## config.mk

```make
export PLATFORM = asap7
export DESIGN_NAME = muldiv_sequencer
export DESIGN_NICKNAME = d
export VERILOG_FILES = /design/src/rtl/muldiv_pkg.sv /design/src/rtl/muldiv_step.sv /design/src/rtl/muldiv_sequencer.sv
export SDC_FILE = /design/constraint.sdc
export NUM_CORES = 1
export LEC_CHECK = 0
export BUFFER_PORTS_ARGS = -buffer_cell BUFx2_ASAP7_75t_R
export CORE_MARGIN = 1.5
export CORE_UTILIZATION = 58
export CORNER = BC
export CTS_BUF_LIST = BUFx2_ASAP7_75t_R
export CTS_CLUSTER_DIAMETER = 40
export DETAILED_ROUTE_END_ITERATION = 10
export GPL_ROUTABILITY_DRIVEN = 0
export PLACE_DENSITY = 0.84
export SLEW_MARGIN = 5
export SYNTH_ARGS = -nofsm -noshare
export SYNTH_HDL_FRONTEND = slang
export SYNTH_SLANG_ARGS = --single-unit
```

## constraint.sdc

```tcl
# times in ps, capacitances in fF
create_clock -name clk -period 490 [get_ports clk]
set_clock_uncertainty 5 [all_clocks]
set_input_delay 49 -clock clk [delete_from_list [all_inputs] [get_ports clk]]
set_output_delay 49 -clock clk [all_outputs]
set_load 0.5 [all_outputs]
```

## src/rtl/muldiv_pkg.sv

```systemverilog
// Shared definitions for the iterative RV32M multiply/divide unit.
package muldiv_pkg;

  localparam int DEF_WORD_BITWIDTH    = 32;
  localparam int DEF_REG_NUM_BITWIDTH = 5;
  localparam int DEF_CNT_BITWIDTH     = $clog2(DEF_WORD_BITWIDTH + 1);

  localparam logic [2:0] F3_MUL    = 3'd0;
  localparam logic [2:0] F3_MULH   = 3'd1;
  localparam logic [2:0] F3_MULHSU = 3'd2;
  localparam logic [2:0] F3_MULHU  = 3'd3;
  localparam logic [2:0] F3_DIV    = 3'd4;
  localparam logic [2:0] F3_DIVU   = 3'd5;
  localparam logic [2:0] F3_REM    = 3'd6;
  localparam logic [2:0] F3_REMU   = 3'd7;

  typedef enum logic [1:0] {
    IDLE = 2'd0,
    BUSY = 2'd1,
    DONE = 2'd2
  } state_t;

  // Counter width for a given operand width (must hold the value WORD_BITWIDTH).
  function automatic int cnt_bits(input int word_bits);
    return $clog2(word_bits + 1);
  endfunction

endpackage

```

## src/rtl/muldiv_step.sv

```systemverilog
// One radix-2 iteration shared by multiply (shift-add) and divide (restoring).
// The accumulator is 2*W bits for both: multiply keeps {partial product, multiplier},
// divide keeps {partial remainder, dividend/quotient}. For divide the quotient bit
// is returned separately and the low bit of acc_next is left 0.
module muldiv_step #(
  parameter int W = 32
) (
  input  logic           is_div,
  input  logic [2*W-1:0] acc,
  input  logic [W-1:0]   operand,
  output logic [2*W-1:0] acc_next,
  output logic           q_bit
);

  logic [W:0]   sum;
  logic [W:0]   trial;
  logic [W-1:0] diff;

  // Compute both candidate updates, then pick by mode.
  always_comb begin
    sum      = {1'b0, acc[2*W-1:W]} + (acc[0] ? {1'b0, operand} : '0);
    trial    = acc[2*W-1:W-1];
    // trial - operand always fits in W bits whenever it is selected
    diff     = trial[W-1:0] - operand;
    q_bit    = 1'b0;
    acc_next = {sum, acc[W-1:1]};
    if (is_div) begin
      q_bit    = (trial >= {1'b0, operand});
      acc_next = {(q_bit ? diff : trial[W-1:0]), acc[W-2:0], 1'b0};
    end
  end

endmodule

```

## src/rtl/muldiv_sequencer.sv

```systemverilog
// Iterative RV32M multiply/divide controller for the EX stage.
//
//   state | meaning
//   IDLE  | waiting for an M instruction in EX; latches operands on start
//   BUSY  | one shift-add / shift-subtract iteration per cycle
//   DONE  | result registered, result_valid high, pipeline released
module muldiv_sequencer
  import muldiv_pkg::*;
#(
  parameter int WORD_BITWIDTH    = DEF_WORD_BITWIDTH,
  parameter int REG_NUM_BITWIDTH = DEF_REG_NUM_BITWIDTH
) (
  input  logic                        clk,
  input  logic                        rst_n,
  input  logic                        ex_isMulDiv,
  input  logic [2:0]                  ex_funct3,
  input  logic [WORD_BITWIDTH-1:0]    ex_Rs1Val,
  input  logic [WORD_BITWIDTH-1:0]    ex_Rs2Val,
  input  logic [REG_NUM_BITWIDTH-1:0] ex_Rd,
  input  logic                        flush,
  output logic                        stall,
  output logic [WORD_BITWIDTH-1:0]    result,
  output logic [REG_NUM_BITWIDTH-1:0] result_Rd,
  output logic                        result_valid
);

  localparam int W     = WORD_BITWIDTH;
  localparam int CNT_W = cnt_bits(W);

  state_t                      state;
  logic [2:0]                  op_q;
  logic [REG_NUM_BITWIDTH-1:0] rd_q;
  logic [CNT_W-1:0]            counter;
  logic [2*W-1:0]              acc;
  logic [W-1:0]                opnd;
  logic                        neg_res;
  logic                        neg_rem;

  logic           a_signed, b_signed, a_neg, b_neg;
  logic [W-1:0]   a_mag, b_mag;
  logic           div_zero, div_ovf;
  logic [W-1:0]   short_res;
  logic [2*W-1:0] step_acc, acc_fin, prod;
  logic           q_bit;
  logic [W-1:0]   quo, rem, fin_res;

  // Operand sign handling and shortcut detection for a starting instruction.
  always_comb begin
    a_signed = (ex_funct3 == F3_MULH) || (ex_funct3 == F3_MULHSU) ||
               (ex_funct3 == F3_DIV)  || (ex_funct3 == F3_REM);
    b_signed = (ex_funct3 == F3_MULH) || (ex_funct3 == F3_DIV) ||
               (ex_funct3 == F3_REM);
    a_neg    = a_signed && ex_Rs1Val[W-1];
    b_neg    = b_signed && ex_Rs2Val[W-1];
    a_mag    = a_neg ? -ex_Rs1Val : ex_Rs1Val;
    b_mag    = b_neg ? -ex_Rs2Val : ex_Rs2Val;
    div_zero = ex_funct3[2] && (ex_Rs2Val == '0);
    div_ovf  = ((ex_funct3 == F3_DIV) || (ex_funct3 == F3_REM)) &&
               (ex_Rs1Val == {1'b1, {(W-1){1'b0}}}) && (ex_Rs2Val == '1);
    if (ex_funct3[1])
      short_res = div_zero ? ex_Rs1Val : '0;
    else
      short_res = div_zero ? '1 : {1'b1, {(W-1){1'b0}}};
  end

  muldiv_step #(.W(W)) u_step (
    .is_div   (op_q[2]),
    .acc      (acc),
    .operand  (opnd),
    .acc_next (step_acc),
    .q_bit    (q_bit)
  );

  // Final sign fix-up and word selection, applied to the last iteration's output.
  always_comb begin
    acc_fin = {step_acc[2*W-1:1], step_acc[0] | q_bit};
    prod    = neg_res ? -acc_fin : acc_fin;
    quo     = acc_fin[W-1:0];
    rem     = acc_fin[2*W-1:W];
    if (!op_q[2])
      fin_res = (op_q == F3_MUL) ? prod[W-1:0] : prod[2*W-1:W];
    else if (!op_q[1])
      fin_res = neg_res ? -quo : quo;
    else
      fin_res = neg_rem ? -rem : rem;
  end

  // Held low during reset so the hazard unit sees no stall from this block.
  assign stall = rst_n && ex_isMulDiv && (state != DONE) && !flush;

  // Sequencer FSM with registered result outputs.
  always_ff @(posedge clk or negedge rst_n) begin
    if (!rst_n) begin
      state        <= IDLE;
      op_q         <= F3_MUL;
      rd_q         <= '0;
      counter      <= '0;
      acc          <= '0;
      opnd         <= '0;
      neg_res      <= 1'b0;
      neg_rem      <= 1'b0;
      result       <= '0;
      result_Rd    <= '0;
      result_valid <= 1'b0;
    end else begin
      result_valid <= 1'b0;
      if (flush) begin
        state   <= IDLE;
        counter <= '0;
      end else begin
        case (state)
          IDLE: begin
            if (ex_isMulDiv) begin
              op_q    <= ex_funct3;
              rd_q    <= ex_Rd;
              opnd    <= b_mag;
              acc     <= {{W{1'b0}}, a_mag};
              neg_res <= a_neg ^ b_neg;
              neg_rem <= a_neg;
              if (div_zero || div_ovf) begin
                result       <= short_res;
                result_Rd    <= ex_Rd;
                result_valid <= 1'b1;
                state        <= DONE;
              end else begin
                counter <= CNT_W'(W);
                state   <= BUSY;
              end
            end
          end
          BUSY: begin
            acc     <= acc_fin;
            counter <= counter - 1'b1;
            if (counter == CNT_W'(1)) begin
              result       <= fin_res;
              result_Rd    <= rd_q;
              result_valid <= 1'b1;
              state        <= DONE;
            end
          end
          DONE:    state <= IDLE;
          default: state <= IDLE;
        endcase
      end
    end
  end

endmodule

```

**Word-level counts from Yosys, hierarchy flattened**

Index checks and enable logic that the tools add are counted.

- Register bits after elaboration: 152
- Logic and storage cells: 103
- Output and inout bits: 39

- Order comparisons: 1
- Equal/unequal tests: 15
- Mux-type cells: 39
- Bitwise operators: 3
- Reductions and logical operators: 26
- Add/sub/neg operators: 8

Operators with widths:

| operator | count |
|---|---|
| 32-bit two-way mux | 14 |
| 64-bit two-way mux | 3 |
| 32-bit negation | 4 |
| 64-bit case mux with 2 select lines | 1 |
| 32-bit equality test (second input constant) | 2 |
| 64-bit negation | 1 |
| 32-bit case mux with 2 select lines | 1 |
| 32-bit by 33-bit adder with 33-bit output | 1 |
| 33-bit by 32-bit greater-or-equal comparator with 1-bit output | 1 |
| 32-bit logical NOT | 1 |
| 32-bit subtractor | 1 |
| 31-bit two-way mux | 1 |
| 6-bit two-way mux | 3 |
| 5-bit two-way mux | 3 |
| 6-bit case mux with 2 select lines | 1 |
| 5-bit case mux with 2 select lines | 1 |
| 3-bit != test (second input constant) | 3 |
| 3-bit AND reduction | 3 |
| 1-bit logical AND | 8 |
| 2-bit two-way mux | 4 |
| 2-bit != test (second input constant) | 4 |
| 1-bit logical OR | 7 |
| 3-bit equality test (second input constant) | 2 |
| 6-bit by 1-bit equality test with 1-bit output (second input constant) | 1 |
| 17 further kinds | 21 |

**Depth between registers and ports, before layout**

Gate-level depths: netlist of the first run.

- Word-level depth: 10
- Mapped depth: 22
- Depth with buffers taken out: 18

**Modules after synthesis**

Synthesis of the first run repeated with hierarchy kept, for this count alone.

- Cells, all modules: 2490
- Area, all modules: 297.724 µm²

Modules (own cells, without submodules):

| module | cells an instance | instances | area each (µm²) |
|---|---|---|---|
| muldiv_sequencer | 1519 | 1 | 193.564 |
| muldiv_step | 971 | 1 | 104.160 |

**Least setup slack after synthesis of the first run**

OpenSTA, ideal clock, no wires.

- Path kind: register to register
- Start point: reg acc[0]
- End point: reg result[30]
- Cell stages (with the launch flop): 21
- Arrival: 529.2 ps
- Path slack: -59.6 ps
- Cells stage by stage: DFFASRHQNx1 -> BUFx2 -> BUFx2 -> BUFx2 -> BUFx2 -> OR3x1 -> FAx1 -> OA211x2 -> NOR2x1 -> AO21x1 -> AOI211x1 -> AO21x1 -> XNOR2x2 -> AO211x2 -> AND4x1 -> AND3x1 -> AND4x1 -> AO21x1 -> XNOR2x2 -> AO221x1 -> AOI22x1

- Cells in the longest elaborated chain, start to end: 9
- Elaborated cells between the ends (all ways): 14

Ends and longest elaborated chain:

| what | RTL line | text |
|---|---|---|
| from (decl) | muldiv_sequencer.sv:34 | `logic [2*W-1:0] acc;` |
| from (signal assigned) | muldiv_sequencer.sv:117 | `acc <= {{W{1'b0}}, a_mag};` |
| from (signal assigned) | muldiv_sequencer.sv:132 | `acc <= acc_fin;` |
| 32-bit two-way mux | muldiv_step.sv:21 | `sum = {1'b0, acc[2*W-1:W]} + (acc[0] ? {1'b0, operand} : '0);` |
| 32-bit by 33-bit adder with 33-bit output | muldiv_step.sv:21 |  |
| 64-bit two-way mux * | muldiv_step.sv:27 | `if (is_div) begin` |
| 64-bit negation / 32-bit negation (equally long branches) | muldiv_sequencer.sv:77, muldiv_sequencer.sv:85 |  |
| 64-bit two-way mux / 32-bit two-way mux (equally long branches) | muldiv_sequencer.sv:77, muldiv_sequencer.sv:85 |  |
| 32-bit two-way mux, on equally long branches | muldiv_sequencer.sv:81, muldiv_sequencer.sv:82 |  |
| 32-bit two-way mux * | muldiv_sequencer.sv:80 | `if (!op_q[2])` |
| 32-bit two-way mux * | muldiv_sequencer.sv:134 | `if (counter == CNT_W'(1)) begin` |
| 32-bit case mux with 2 select lines * | muldiv_sequencer.sv:111 | `case (state)` |
| to (signal assigned) | muldiv_sequencer.sv:121 | `result <= short_res;` |
| to (signal assigned) | muldiv_sequencer.sv:135 | `result <= fin_res;` |
| to (decl) | muldiv_sequencer.sv:22 | `output logic [WORD_BITWIDTH-1:0] result,` |

Every way passes the cells marked *; elsewhere a longest branch is shown, timed or not. The select of a mux whose other input is x is not followed.
A chain may end at the register's enable or synchronous reset.

**Worst setup path after layout of the first run**

- Start point: reg acc[56]
- End point: reg result[28]

- Cells in the longest elaborated chain, start to end: 9
- Elaborated cells between the ends (all ways): 18

Ends and longest elaborated chain:

| what | RTL line | text |
|---|---|---|
| 32-bit subtractor / 33-bit by 32-bit greater-or-equal comparator with 1-bit output (equally long branches) | muldiv_step.sv:24, muldiv_step.sv:28 |  |
| 32-bit two-way mux / 1-bit two-way mux (equally long branches) | muldiv_step.sv:29, muldiv_step.sv:27 |  |
| 64-bit two-way mux / 1-bit OR (equally long branches) | muldiv_step.sv:27, muldiv_sequencer.sv:76 |  |
| 64-bit negation (tied with other cells) | muldiv_sequencer.sv:77 | `prod = neg_res ? -acc_fin : acc_fin;` |
| 64-bit two-way mux (tied with other cells) | muldiv_sequencer.sv:77 |  |
| 32-bit two-way mux, on equally long branches | muldiv_sequencer.sv:81, muldiv_sequencer.sv:82 |  |
| 32-bit two-way mux * | muldiv_sequencer.sv:80 |  |
| 32-bit two-way mux * | muldiv_sequencer.sv:134 |  |
| 32-bit case mux with 2 select lines * | muldiv_sequencer.sv:111 |  |

Marked as above.

==> impl_metrics.ini, run 1 <==
[run_status]
outcome = finished with violations
violations = setup timing

[synthesis]
sequential_fraction_of_the_synthesis_area_pct = 18.6
synth_comb_area_leader = compound AO/OA/AOI/OAI gates
netlist_area_um2 = 309
synth_top_cells_by_area = DFFASRHQNx1 (19%), XNOR2x2 (10%), AO21x1 (6.5%)
synth_cell_types = 44
fraction_of_synthesis_flops_using_an_asynchronous_set_or_reset_pin_pct = 100
ys_warn_count = 1
ys_dominant_reg_cell = DFFASRHQNx1
yosys.area_share.xor_xnor_pct = 14.3
synthesized_area_fraction_occupied_by_and_or_nand_nor_cells_pct = 26.1
synth.largest_area_cell = DFFASRHQNx1
postSynthRegisterBits = 152
synthesized_area_fraction_occupied_by_ao_oa_aoi_and_oai_cells_pct = 33.2
syn_avg_cell_area_um2 = 0.123
most_frequent_cells_after_synthesis = AO21x1 (231), AND2x2 (201), XNOR2x2 (201), BUFx2 (187), DFFASRHQNx1 (152)
post-synth-top-count-cell = AO21x1
synthDominantCellAreaShare_pct = 18.6
post_synth_inst_count = 2517
post_synth_fa_ha_maj_area_fraction_pct = 1.02

[place]
placed_area_um2 = 333
placed_cells = 2944
portBuffers = 114
post-dp-hpwl_um = 6870
dp_slack_ps = -17.7

[cts]
htreeDepth = 4
cts_tree = built
clkLatencyLatePin_ps = 74
cts.root.buffer_cell = BUFx2
clk_transition_reported_paths_ps = 32
cts_sinks = 152
cts_inserted_buffers = 17
clock_tree_buffer_depth = 2

[route]
detail_route.first_pass.iterations = 4
drt_iter0_markers = 683
detail_route.drc_violations = 0
dr_total_vias = 26800
route.detailed.vias_per_inst = 8.81
wl_um = 8630
final_antenna_net_count = 0
routed_wire_length_per_instance_um = 2.84

[layout]
antennaDiodeCount = 0
drive_above_1_share_pct = 46.3
fillers = 2623
postLayoutCoreUtil_pct = 64.4
instances_no_fill = 3043
regArea_um2 = 57.6
finalInstanceArea_um2 = 341
final_net_count = 2941
synthToLayoutAreaGrowth_pct = 10.3
multiInputGateArea_um2 = 231

[worst_setup_path]
end_kind = register
crit-reg2reg-launch = acc[56]$_DFFE_PN0P_
critPathKind = register to register
critPathCapture = result[28]$_DFFE_PN0P_
cp_data_arrival_time_ps = 544
r2r_setup_slack_ps = -0.7
critical_path.max_fanout = 11
timing.critical_path.from = acc[56]$_DFFE_PN0P_
worst_setup_path_start_kind = register
r2r_end = result[28]$_DFFE_PN0P_
cp.required_ps = 543
r2r_cells = 17

[timing]
layout_setup_ws_ps = -0.696
slew_viol_final = 0
layout_worst_path_cycle_share_pct = 100
slew_headroom_pct = 41.5
maxClockFrequency_mhz = 2040
totalNegativeSetupSlack_ps = -0.696
setup-violations-final = 1
rsz0062_at_grt = true
worst_pin_slew_ps = 187
timing.final.hold_violations = 0
layout_min_cycle_time_ps = 491

[floorplan]
floorplan.die.height_um = 26.1
pin_count = 115
core_region_area_um2 = 529
fp.dieW_um = 26.1
initial_utilization_pct = 58.4
rows = 85
floorplan.die_area_um2 = 681

[power_and_ir_drop]
cellLeakagePower_nw = 222
ir_worst_vdd_mv = 4.29
cellPowerDensity_mw_per_mm2 = 14700

[job]
max_cap_violations = 0

[global_route]
grt_use_total_pct = 15.0
grt_overflow_total = 0
grt_max_degree = 76
grt_pass1_wl_um = 12900
first_global_vias = 23100

[worst_hold_path]
min-delay-path-class = input pin to register
[worst min-delay path by stage]
stage / startpoint / depth (start not counted) / slack, ps / endpoint
2_1_floorplan: rst_n / 0 / 27 / acc[0]$_DFFE_PN0P_
5_1_grt: ex_Rs2Val[28] / 3 / 0.2 / opnd[28]$_DFFE_PN0P_
6_report: ex_Rs2Val[29] / 3 / 6 / opnd[29]$_DFFE_PN0P_
3_5_place_dp: result[30]$_DFFE_PN0P_ / 1 / 34 / result[30]$_DFFE_PN0P_
3_3_place_gp: result[30]$_DFFE_PN0P_ / 1 / 34 / result[30]$_DFFE_PN0P_
4_1_cts: ex_Rs2Val[31] / 3 / 0.2 / opnd[31]$_DFFE_PN0P_
[flip-flops by register name, summed over array words and instances (netlist names)]
register      flops
rd_q              5
op_q              3
counter           6
neg_res           1
acc              64
result_Rd         5
result_valid      1
neg_rem           1
opnd             32
state             2
result           32
[stage by stage]
stage | hold WS, ps | power, mW
6_report | 5.67 | 5.00
5_1_grt | 0.229 | 5.13
4_1_cts | 0.157 | 4.91
3_5_place_dp | 33.8 | 4.65
3_3_place_gp | 33.7 | 4.60
2_1_floorplan | 27.1 | 3.99
[power by group]
| part | internal [mW] | leakage (nW) | switching (mW) |
|---|---|---|---|
| Clock | 0.0678 | 1.52 | 0.188 |
| Sequential | 0.578 | 17.5 | 0.128 |
| Combinational | 2.06 | 203 | 1.97 |
[logic make-up (layout without fill, tap and decap cells)]
| family | after synthesis | after routing |
|---|---|---|
| AOI/OAI and AO/OA | 860 | 860 |
| xor gates and xnor gates | 276 | 276 |
| adders and majority gates | 23 | 23 |
| buffers and inverters | 334 | 539 |
| DFF | 152 | 152 |
| other | 1 | 152 |
| and+or+nand+nor | 871 | 871 |
[worst max-delay path: stages, from the launching register on]
cell         delay (ps)
DFFASRHQNx1          53
XNOR2x2              32
AND4x1               33
AND2x2               23
AND3x1               29
AO22x1               25
BUFx3                22
OR5x1                20
AND4x1               26
BUFx3                18
AND2x2               18
AND3x1               26
AND3x2               31
AND3x2               29
AND3x1               19
OA21x2               16
OA211x2              21
OA22x2               17
[cell usage in the layout, fill, tap and decap left out, types with 16 or more instances in the layout]
| master | count |
|---|---|
| AO21x1 | 228 |
| AND2x2 | 201 |
| XNOR2x2 | 201 |
| BUFx3 | 189 |
| BUFx2 | 187 |
| DFFASRHQNx1 | 152 |
| TIEHIx1 | 152 |
| OA21x2 | 146 |
| NAND2x1 | 139 |
| INVx1 | 129 |
| AND3x1 | 116 |
| OA211x2 | 99 |
| NOR2x1 | 94 |
| OR2x2 | 88 |
| AOI21x1 | 79 |
| XOR2x2 | 75 |
| OR3x1 | 66 |
| AND4x1 | 66 |
| OAI21x1 | 51 |
| AO32x1 | 44 |
| OAI22x1 | 39 |
| AO221x1 | 38 |
| OR4x1 | 33 |
| AO22x1 | 28 |
| AO31x2 | 26 |
| BUFx6f | 22 |
| MAJx2 | 21 |
| AND5x1 | 17 |
| AOI211x1 | 17 |
| NAND3x1 | 16 |
[cell type report]
cell class	instances	share of cell area (%)
Tap cell	170	1.45
Sequential cell	152	16.9
Clock inverter	10	0.389
Inverter	131	1.69
Clock buffer	19	0.406
Timing Repair Buffer	379	9.38
Tie cell	152	1.95
Multi-Input combinational cell	2030	67.8
[timing repair]
action	CTS	global route
endpoints found under the hold margin	60	14
endpoints found under the setup margin	3	19
setup buffers	2	13
gates resized for setup	0	7
hold buffers	45	10
pin swaps	0	9
[routing by layer]
| layer | track usage (%) | routed length [um] | vias up |
|---|---|---|---|
| M7 | 0.0494 | 1 | - |
| M6 | 0.100 | 15 | 2 |
| M5 | 3.40 | 279 | 8 |
| M4 | 4.62 | 1440 | 229 |
| M3 | 30.6 | 4220 | 2457 |
| M2 | 34.1 | 2670 | 14500 |
| M1 | - | - | 9617 |
Note: power is estimated with default switching activity, not from simulation.
==> run 2, diff against run 1 <==
- REMOVE_ABC_BUFFERS: unset -> 1
==> run 2 against run 1 <==
The run still ends with setup timing unresolved. Die area unchanged. Non-clock buffer count increased by 48. Combinational power barely moved. Maximum frequency down 0.23%. Critical path depth stayed put. Sequential share of layout area down 0.26 points. Flip-flop and latch count unchanged.
==> impl_metrics.ini, run 2 (synthesis results as in run 1) <==
[worst_setup_path]
cp_data_arrival_time_ps = 559
critical_path.max_fanout = 20
end_kind = register
cp.required_ps = 557
critPathKind = register to register
worst_setup_path_start_kind = register

[global_route]
first_global_vias = 24000
grt_use_total_pct = 14.9
grt_max_degree = 72
grt_overflow_total = 0
grt_pass1_wl_um = 12900

[job]
max_cap_violations = 0

[timing]
timing.final.hold_violations = 0
worst_pin_slew_ps = 248
setup-violations-final = 1
layout_worst_path_cycle_share_pct = 100
layout_setup_ws_ps = -1.82
slew_headroom_pct = 22.4
maxClockFrequency_mhz = 2030
slew_viol_final = 0
holdWs_ps = 8.38
layout_min_cycle_time_ps = 492

[floorplan]
fp.dieW_um = 26.1
core_region_area_um2 = 529
rows = 85
floorplan.die_area_um2 = 681
pin_count = 115
initial_utilization_pct = 58.4
floorplan.die.height_um = 26.1

[layout]
synthToLayoutAreaGrowth_pct = 12.0
instances_no_fill = 3094
antennaDiodeCount = 0
final_common_cell = AO21x1
postLayoutCoreUtil_pct = 65.4
fillers = 2679
regArea_um2 = 57.6
max_flop_register = acc
multiInputGateArea_um2 = 232
drive_above_1_share_pct = 47.4
reg.largest.list = acc x64, opnd x32, result x32
final_net_count = 2989
largest_register_ff_count = 64
most-common-layout-cells = AO21x1 (227), BUFx2 (218), BUFx3 (209)

[route]
detail_route.drc_violations = 0
routed_wire_length_per_instance_um = 2.80
route.detailed.vias_per_inst = 8.78
route.top_layer_used = M6
m3WireLength_um = 4400
wl_um = 8670
dr_total_vias = 27200
m4RoutedLength_um = 1270
drt_iter0_markers = 744
detail_route.first_pass.iterations = 4
final_antenna_net_count = 0
wire_length_on_m2_um = 2670

[cts]
clock_tree_buffer_depth = 2
cts_tree = built
cts_inserted_buffers = 17
htreeDepth = 4
cts.root.buffer_cell = BUFx2
clk_transition_reported_paths_ps = 36
clkLatencyLatePin_ps = 76
cts_sinks = 152

[place]
placed_cells = 2959
portBuffers = 114
post-dp-hpwl_um = 6790

[worst_hold_path]
min-delay-path-class = input pin to register

[power_and_ir_drop]
cellLeakagePower_nw = 225
cellPowerDensity_mw_per_mm2 = 14600
ir_worst_vdd_mv = 4.86

[run_status]
outcome = finished with violations
violations = setup timing
[run 2: per-layer routing]
layer	GRT usage, %	vias to the layer above
M2	32.9	14800
M7	0	-
M4	3.63	247
M5	4.21	6
M1	-	9716
M3	31.7	2432
M6	0	0
[run 2: final cells by class]
| class | instances | share of cell area [%] |
|---|---|---|
| sequential | 152 | 16.6 |
| inverter | 131 | 1.66 |
| tap | 170 | 1.43 |
| clock buffer | 18 | 0.379 |
| clock inverter | 14 | 0.771 |
| multi-input combinational | 2030 | 66.9 |
| timing repair buffer | 427 | 10.3 |
| tie | 152 | 1.92 |
[run 2: final timing paths]
path	start	to	slack (ps)	depth (start not counted)
worst max register to register	acc[0]$_DFFE_PN0P_	result[31]$_DFFE_PN0P_	-2	17
worst min-delay path	ex_Rs2Val[29]	opnd[29]$_DFFE_PN0P_	8	3
worst max-delay path	acc[0]$_DFFE_PN0P_	result[31]$_DFFE_PN0P_	-2	17
worst min register to register	result[14]$_DFFE_PN0P_	result[14]$_DFFE_PN0P_	34	1
max in group asynchronous	rst_n	opnd[2]$_DFFE_PN0P_	401	4
min in group asynchronous	rst_n	result[25]$_DFFE_PN0P_	8	4
[run 2: where the power goes]
group	switching (mW)	internal [mW]	total (mW)
combinational	1.99	2.08	4.07
clock	0.211	0.0760	0.287
sequential	0.123	0.579	0.702
[run 2: timing repair]
item / CTS / global route
endpoints found under the setup margin: 4 / 20
hold endpoints to repair: 62 / 35
setup buffers: 1 / 14
gates resized for setup: 2 / 22
hold buffers: 55 / 32
cloned: 0 / 1
pin swaps: 1 / 10
[run 2: metrics by stage]
stage               setup slack, ps  area [um2]  setup TNS (ps)  total power, mW
floorplan                      -420         301          -27045             3.92
global placement              -6.95         333           -23.5             4.60
detailed placement            -9.83         333           -48.2             4.65
CTS                           0.562         342               0             4.95
global route                  -3.99         346           -7.19             5.18
finish                        -1.82         346           -1.82             5.06
[run 2: worst max-delay path, cell delays in order (launching register included)]
cell	delay (ps)
DFFASRHQNx1	60
BUFx3	20
BUFx3	19
NOR2x1	26
XNOR2x2	32
AO32x1	31
AND2x2	25
AND3x1	14
OA211x2	27
AO21x1	19
AO221x1	27
AND2x2	21
AND5x1	27
NAND3x1	19
OA21x2	20
XNOR2x2	25
AO21x1	15
AO222x2	29
==> run 3, diff against run 2 <==
--- a/constraint.sdc
+++ b/constraint.sdc
@@ -4,3 +4,3 @@
 set_input_delay 49 -clock clk [delete_from_list [all_inputs] [get_ports clk]]
 set_output_delay 49 -clock clk [all_outputs]
-set_load 0.5 [all_outputs]
+set_load 10 [all_outputs]
==> run 3 against run 2 <==
The run now ends clean. Combinational power up 3%. Critical path type unchanged. Largest cell class unchanged. Sequential share of layout area up 0.11 points. Design area down 0.66%. Via count grew 0.26%. Die area did not move. Total power increased by 2.5%. Sequential power hardly changed. Critical endpoint is now result[30]$_DFFE_PN0P_. Non-clock buffer count down 11. Global-route usage is 0.072 points higher. Maximum frequency is 0.48% higher.
==> impl_metrics.ini, run 3 (synthesis results as in run 1) <==
[route]
dr_total_vias = 27200
wl_um = 8660
routed_wire_length_per_instance_um = 2.81
detail_route.first_pass.iterations = 4
route.detailed.vias_per_inst = 8.84
drt_iter0_markers = 657
final_antenna_net_count = 0
detail_route.drc_violations = 0

[floorplan]
pin_count = 115
rows = 85
initial_utilization_pct = 58.4
floorplan.die_area_um2 = 681
core_region_area_um2 = 529
floorplan.die.height_um = 26.1
fp.dieW_um = 26.1

[global_route]
grt_pass1_wl_um = 13000
first_global_vias = 23800
grt_max_degree = 76
grt_overflow_total = 0
grt_use_total_pct = 15.0

[layout]
reg.largest.list = acc x64, opnd x32, result x32
drive_above_1_share_pct = 47.2
synthToLayoutAreaGrowth_pct = 11.3
max_flop_register = acc
final_common_cell = AO21x1
final_net_count = 2978
antennaDiodeCount = 0
largest_register_ff_count = 64
most-common-layout-cells = AO21x1 (227), BUFx2 (210), BUFx3 (207)

[job]
max_cap_violations = 0

[worst_setup_path]
crit-reg2reg-launch = acc[0]$_DFFE_PN0P_
critical_path.max_fanout = 20
end_kind = register
worst_setup_path_start_kind = register
critPathKind = register to register
r2r_cells = 17
timing.critical_path.from = acc[0]$_DFFE_PN0P_
cp.required_ps = 545
cp_data_arrival_time_ps = 545
r2r_end = result[30]$_DFFE_PN0P_
r2r_setup_slack_ps = 0.5

[place]
post-dp-hpwl_um = 6790
dp_slack_ps = -10.0
portBuffers = 114

[cts]
cts_inserted_buffers = 17
htreeDepth = 4
cts.root.buffer_cell = BUFx2
clk_transition_reported_paths_ps = 37
cts_tree = built
cts_sinks = 152
clock_tree_buffer_depth = 2
clkLatencyLatePin_ps = 79

[timing]
slew_headroom_pct = 21.6
layout_min_cycle_time_ps = 489
worst_pin_slew_ps = 251
setup-violations-final = 0
layout_setup_ws_ps = 0.504
rsz0062_at_grt = true
slew_viol_final = 0
timing.final.hold_violations = 0
maxClockFrequency_mhz = 2040
layout_worst_path_cycle_share_pct = 99.9

[power_and_ir_drop]
clock_power_share_pct = 5.2
power_frac_seq_pct = 13.5
switchingPower_mw = 2.45
netSwitchingFraction_pct = 47.3
power.share.combinational_pct = 81.3
ir_worst_vdd_mv = 4.75
cellPowerDensity_mw_per_mm2 = 15100
internal_power_mw = 2.73
cellLeakagePower_nw = 224
post-layout-total-power_mw = 5.18

[worst_hold_path]
worstHoldEndpoint = acc[18]$_DFFE_PN0P_
min-delay-path-class = input pin to register
worst_hold_path.num_cells = 4
hp-start = ex_Rs1Val[18]

[run_status]
outcome = finished clean
## run 3: cell count changes in the layout (fill, tap and decap cells not counted), moves of 2 or more
cell,change
BUFx2,-8
BUFx3,-2
CKINVDCx6p67,-3
INVx3,+3
INVx5,+2
NOR2x1,+2
NOR2x2,-2
## run 3: power by group through the flow
stage	clock, mW	combinational, mW	sequential (mW)
6_report	0.268	4.21	0.701
4_1_cts	0.270	4.11	0.699
3_5_place_dp	0	4.08	0.712
3_3_place_gp	0	4.03	0.709
5_1_grt	0.286	4.31	0.708
2_1_floorplan	0	3.17	0.881
## run 3: layer usage
metal  GRT usage (%)  vias up  wire length (um)
M7            0.0988        -                 6
M6                 0        4                 7
M5              3.75       10               293
M4              3.94      256              1280
M3              32.0     2552              4400
M2              33.0    14700              2670
M1                 -     9693                 -
## run 3: how the worst max path moves through the flow
stage,slack [ps],end,depth (start not counted)
finish,0.5,result[30]$_DFFE_PN0P_,17
global route,-1,result[25]$_DFFE_PN0P_,17
CTS,1,result[16]$_DFFE_PN0P_,17
detailed placement,-10,result[5]$_DFFE_PN0P_,17
global placement,-6,result[5]$_DFFE_PN0P_,17
floorplan,-420,result[16]$_DFFE_PN0P_,13
## run 3: cell type report
cell class | instances | area, um2
multi-input combinational | 2030 | 231
fill | 2694 | 185
sequential | 152 | 57.6
timing repair buffer | 416 | 34.6
tie | 152 | 6.65
inverter | 131 | 5.76
tap | 170 | 4.96
clock inverter | 14 | 1.63
clock buffer | 17 | 1.24
## run 3: timing repair
item,CTS,global route
setup buffers,1,10
endpoints found under the hold margin,63,27
gates cloned,0,1
setup endpoints to repair,5,19
hold buffers,56,24
pin swaps,1,10
gates resized for setup,2,21
## run 3: per-stage QoR
stage	hold WS (ps)	TNS, ps	instance area, um2	utilization [%]	std cells
5_1_grt	0.0536	-1.83	344	65.0	3082
3_5_place_dp	34.1	-51.1	333	63.0	2959
2_1_floorplan	27.1	-27045	301	-	2465
3_3_place_gp	33.3	-20.8	333	63.0	2959
4_1_cts	0.131	0	340	64.3	3047
6_report	7.23	0	344	65.0	3082
## run 3: critical path, cell delays in order (launching register included)
cell and delay [ps]:
DFFASRHQNx1 57, BUFx3 20, BUFx3 20, NOR2x1 22
XNOR2x2 29, AO32x1 25, AND2x2 18, OA211x2 26
AOI21x1 17, XOR2x2 28, AO22x2 22, AND3x1 26
AND5x1 37, AO31x2 19, XNOR2x2 25, AO21x1 14
AO221x1 23, AOI22x1 11
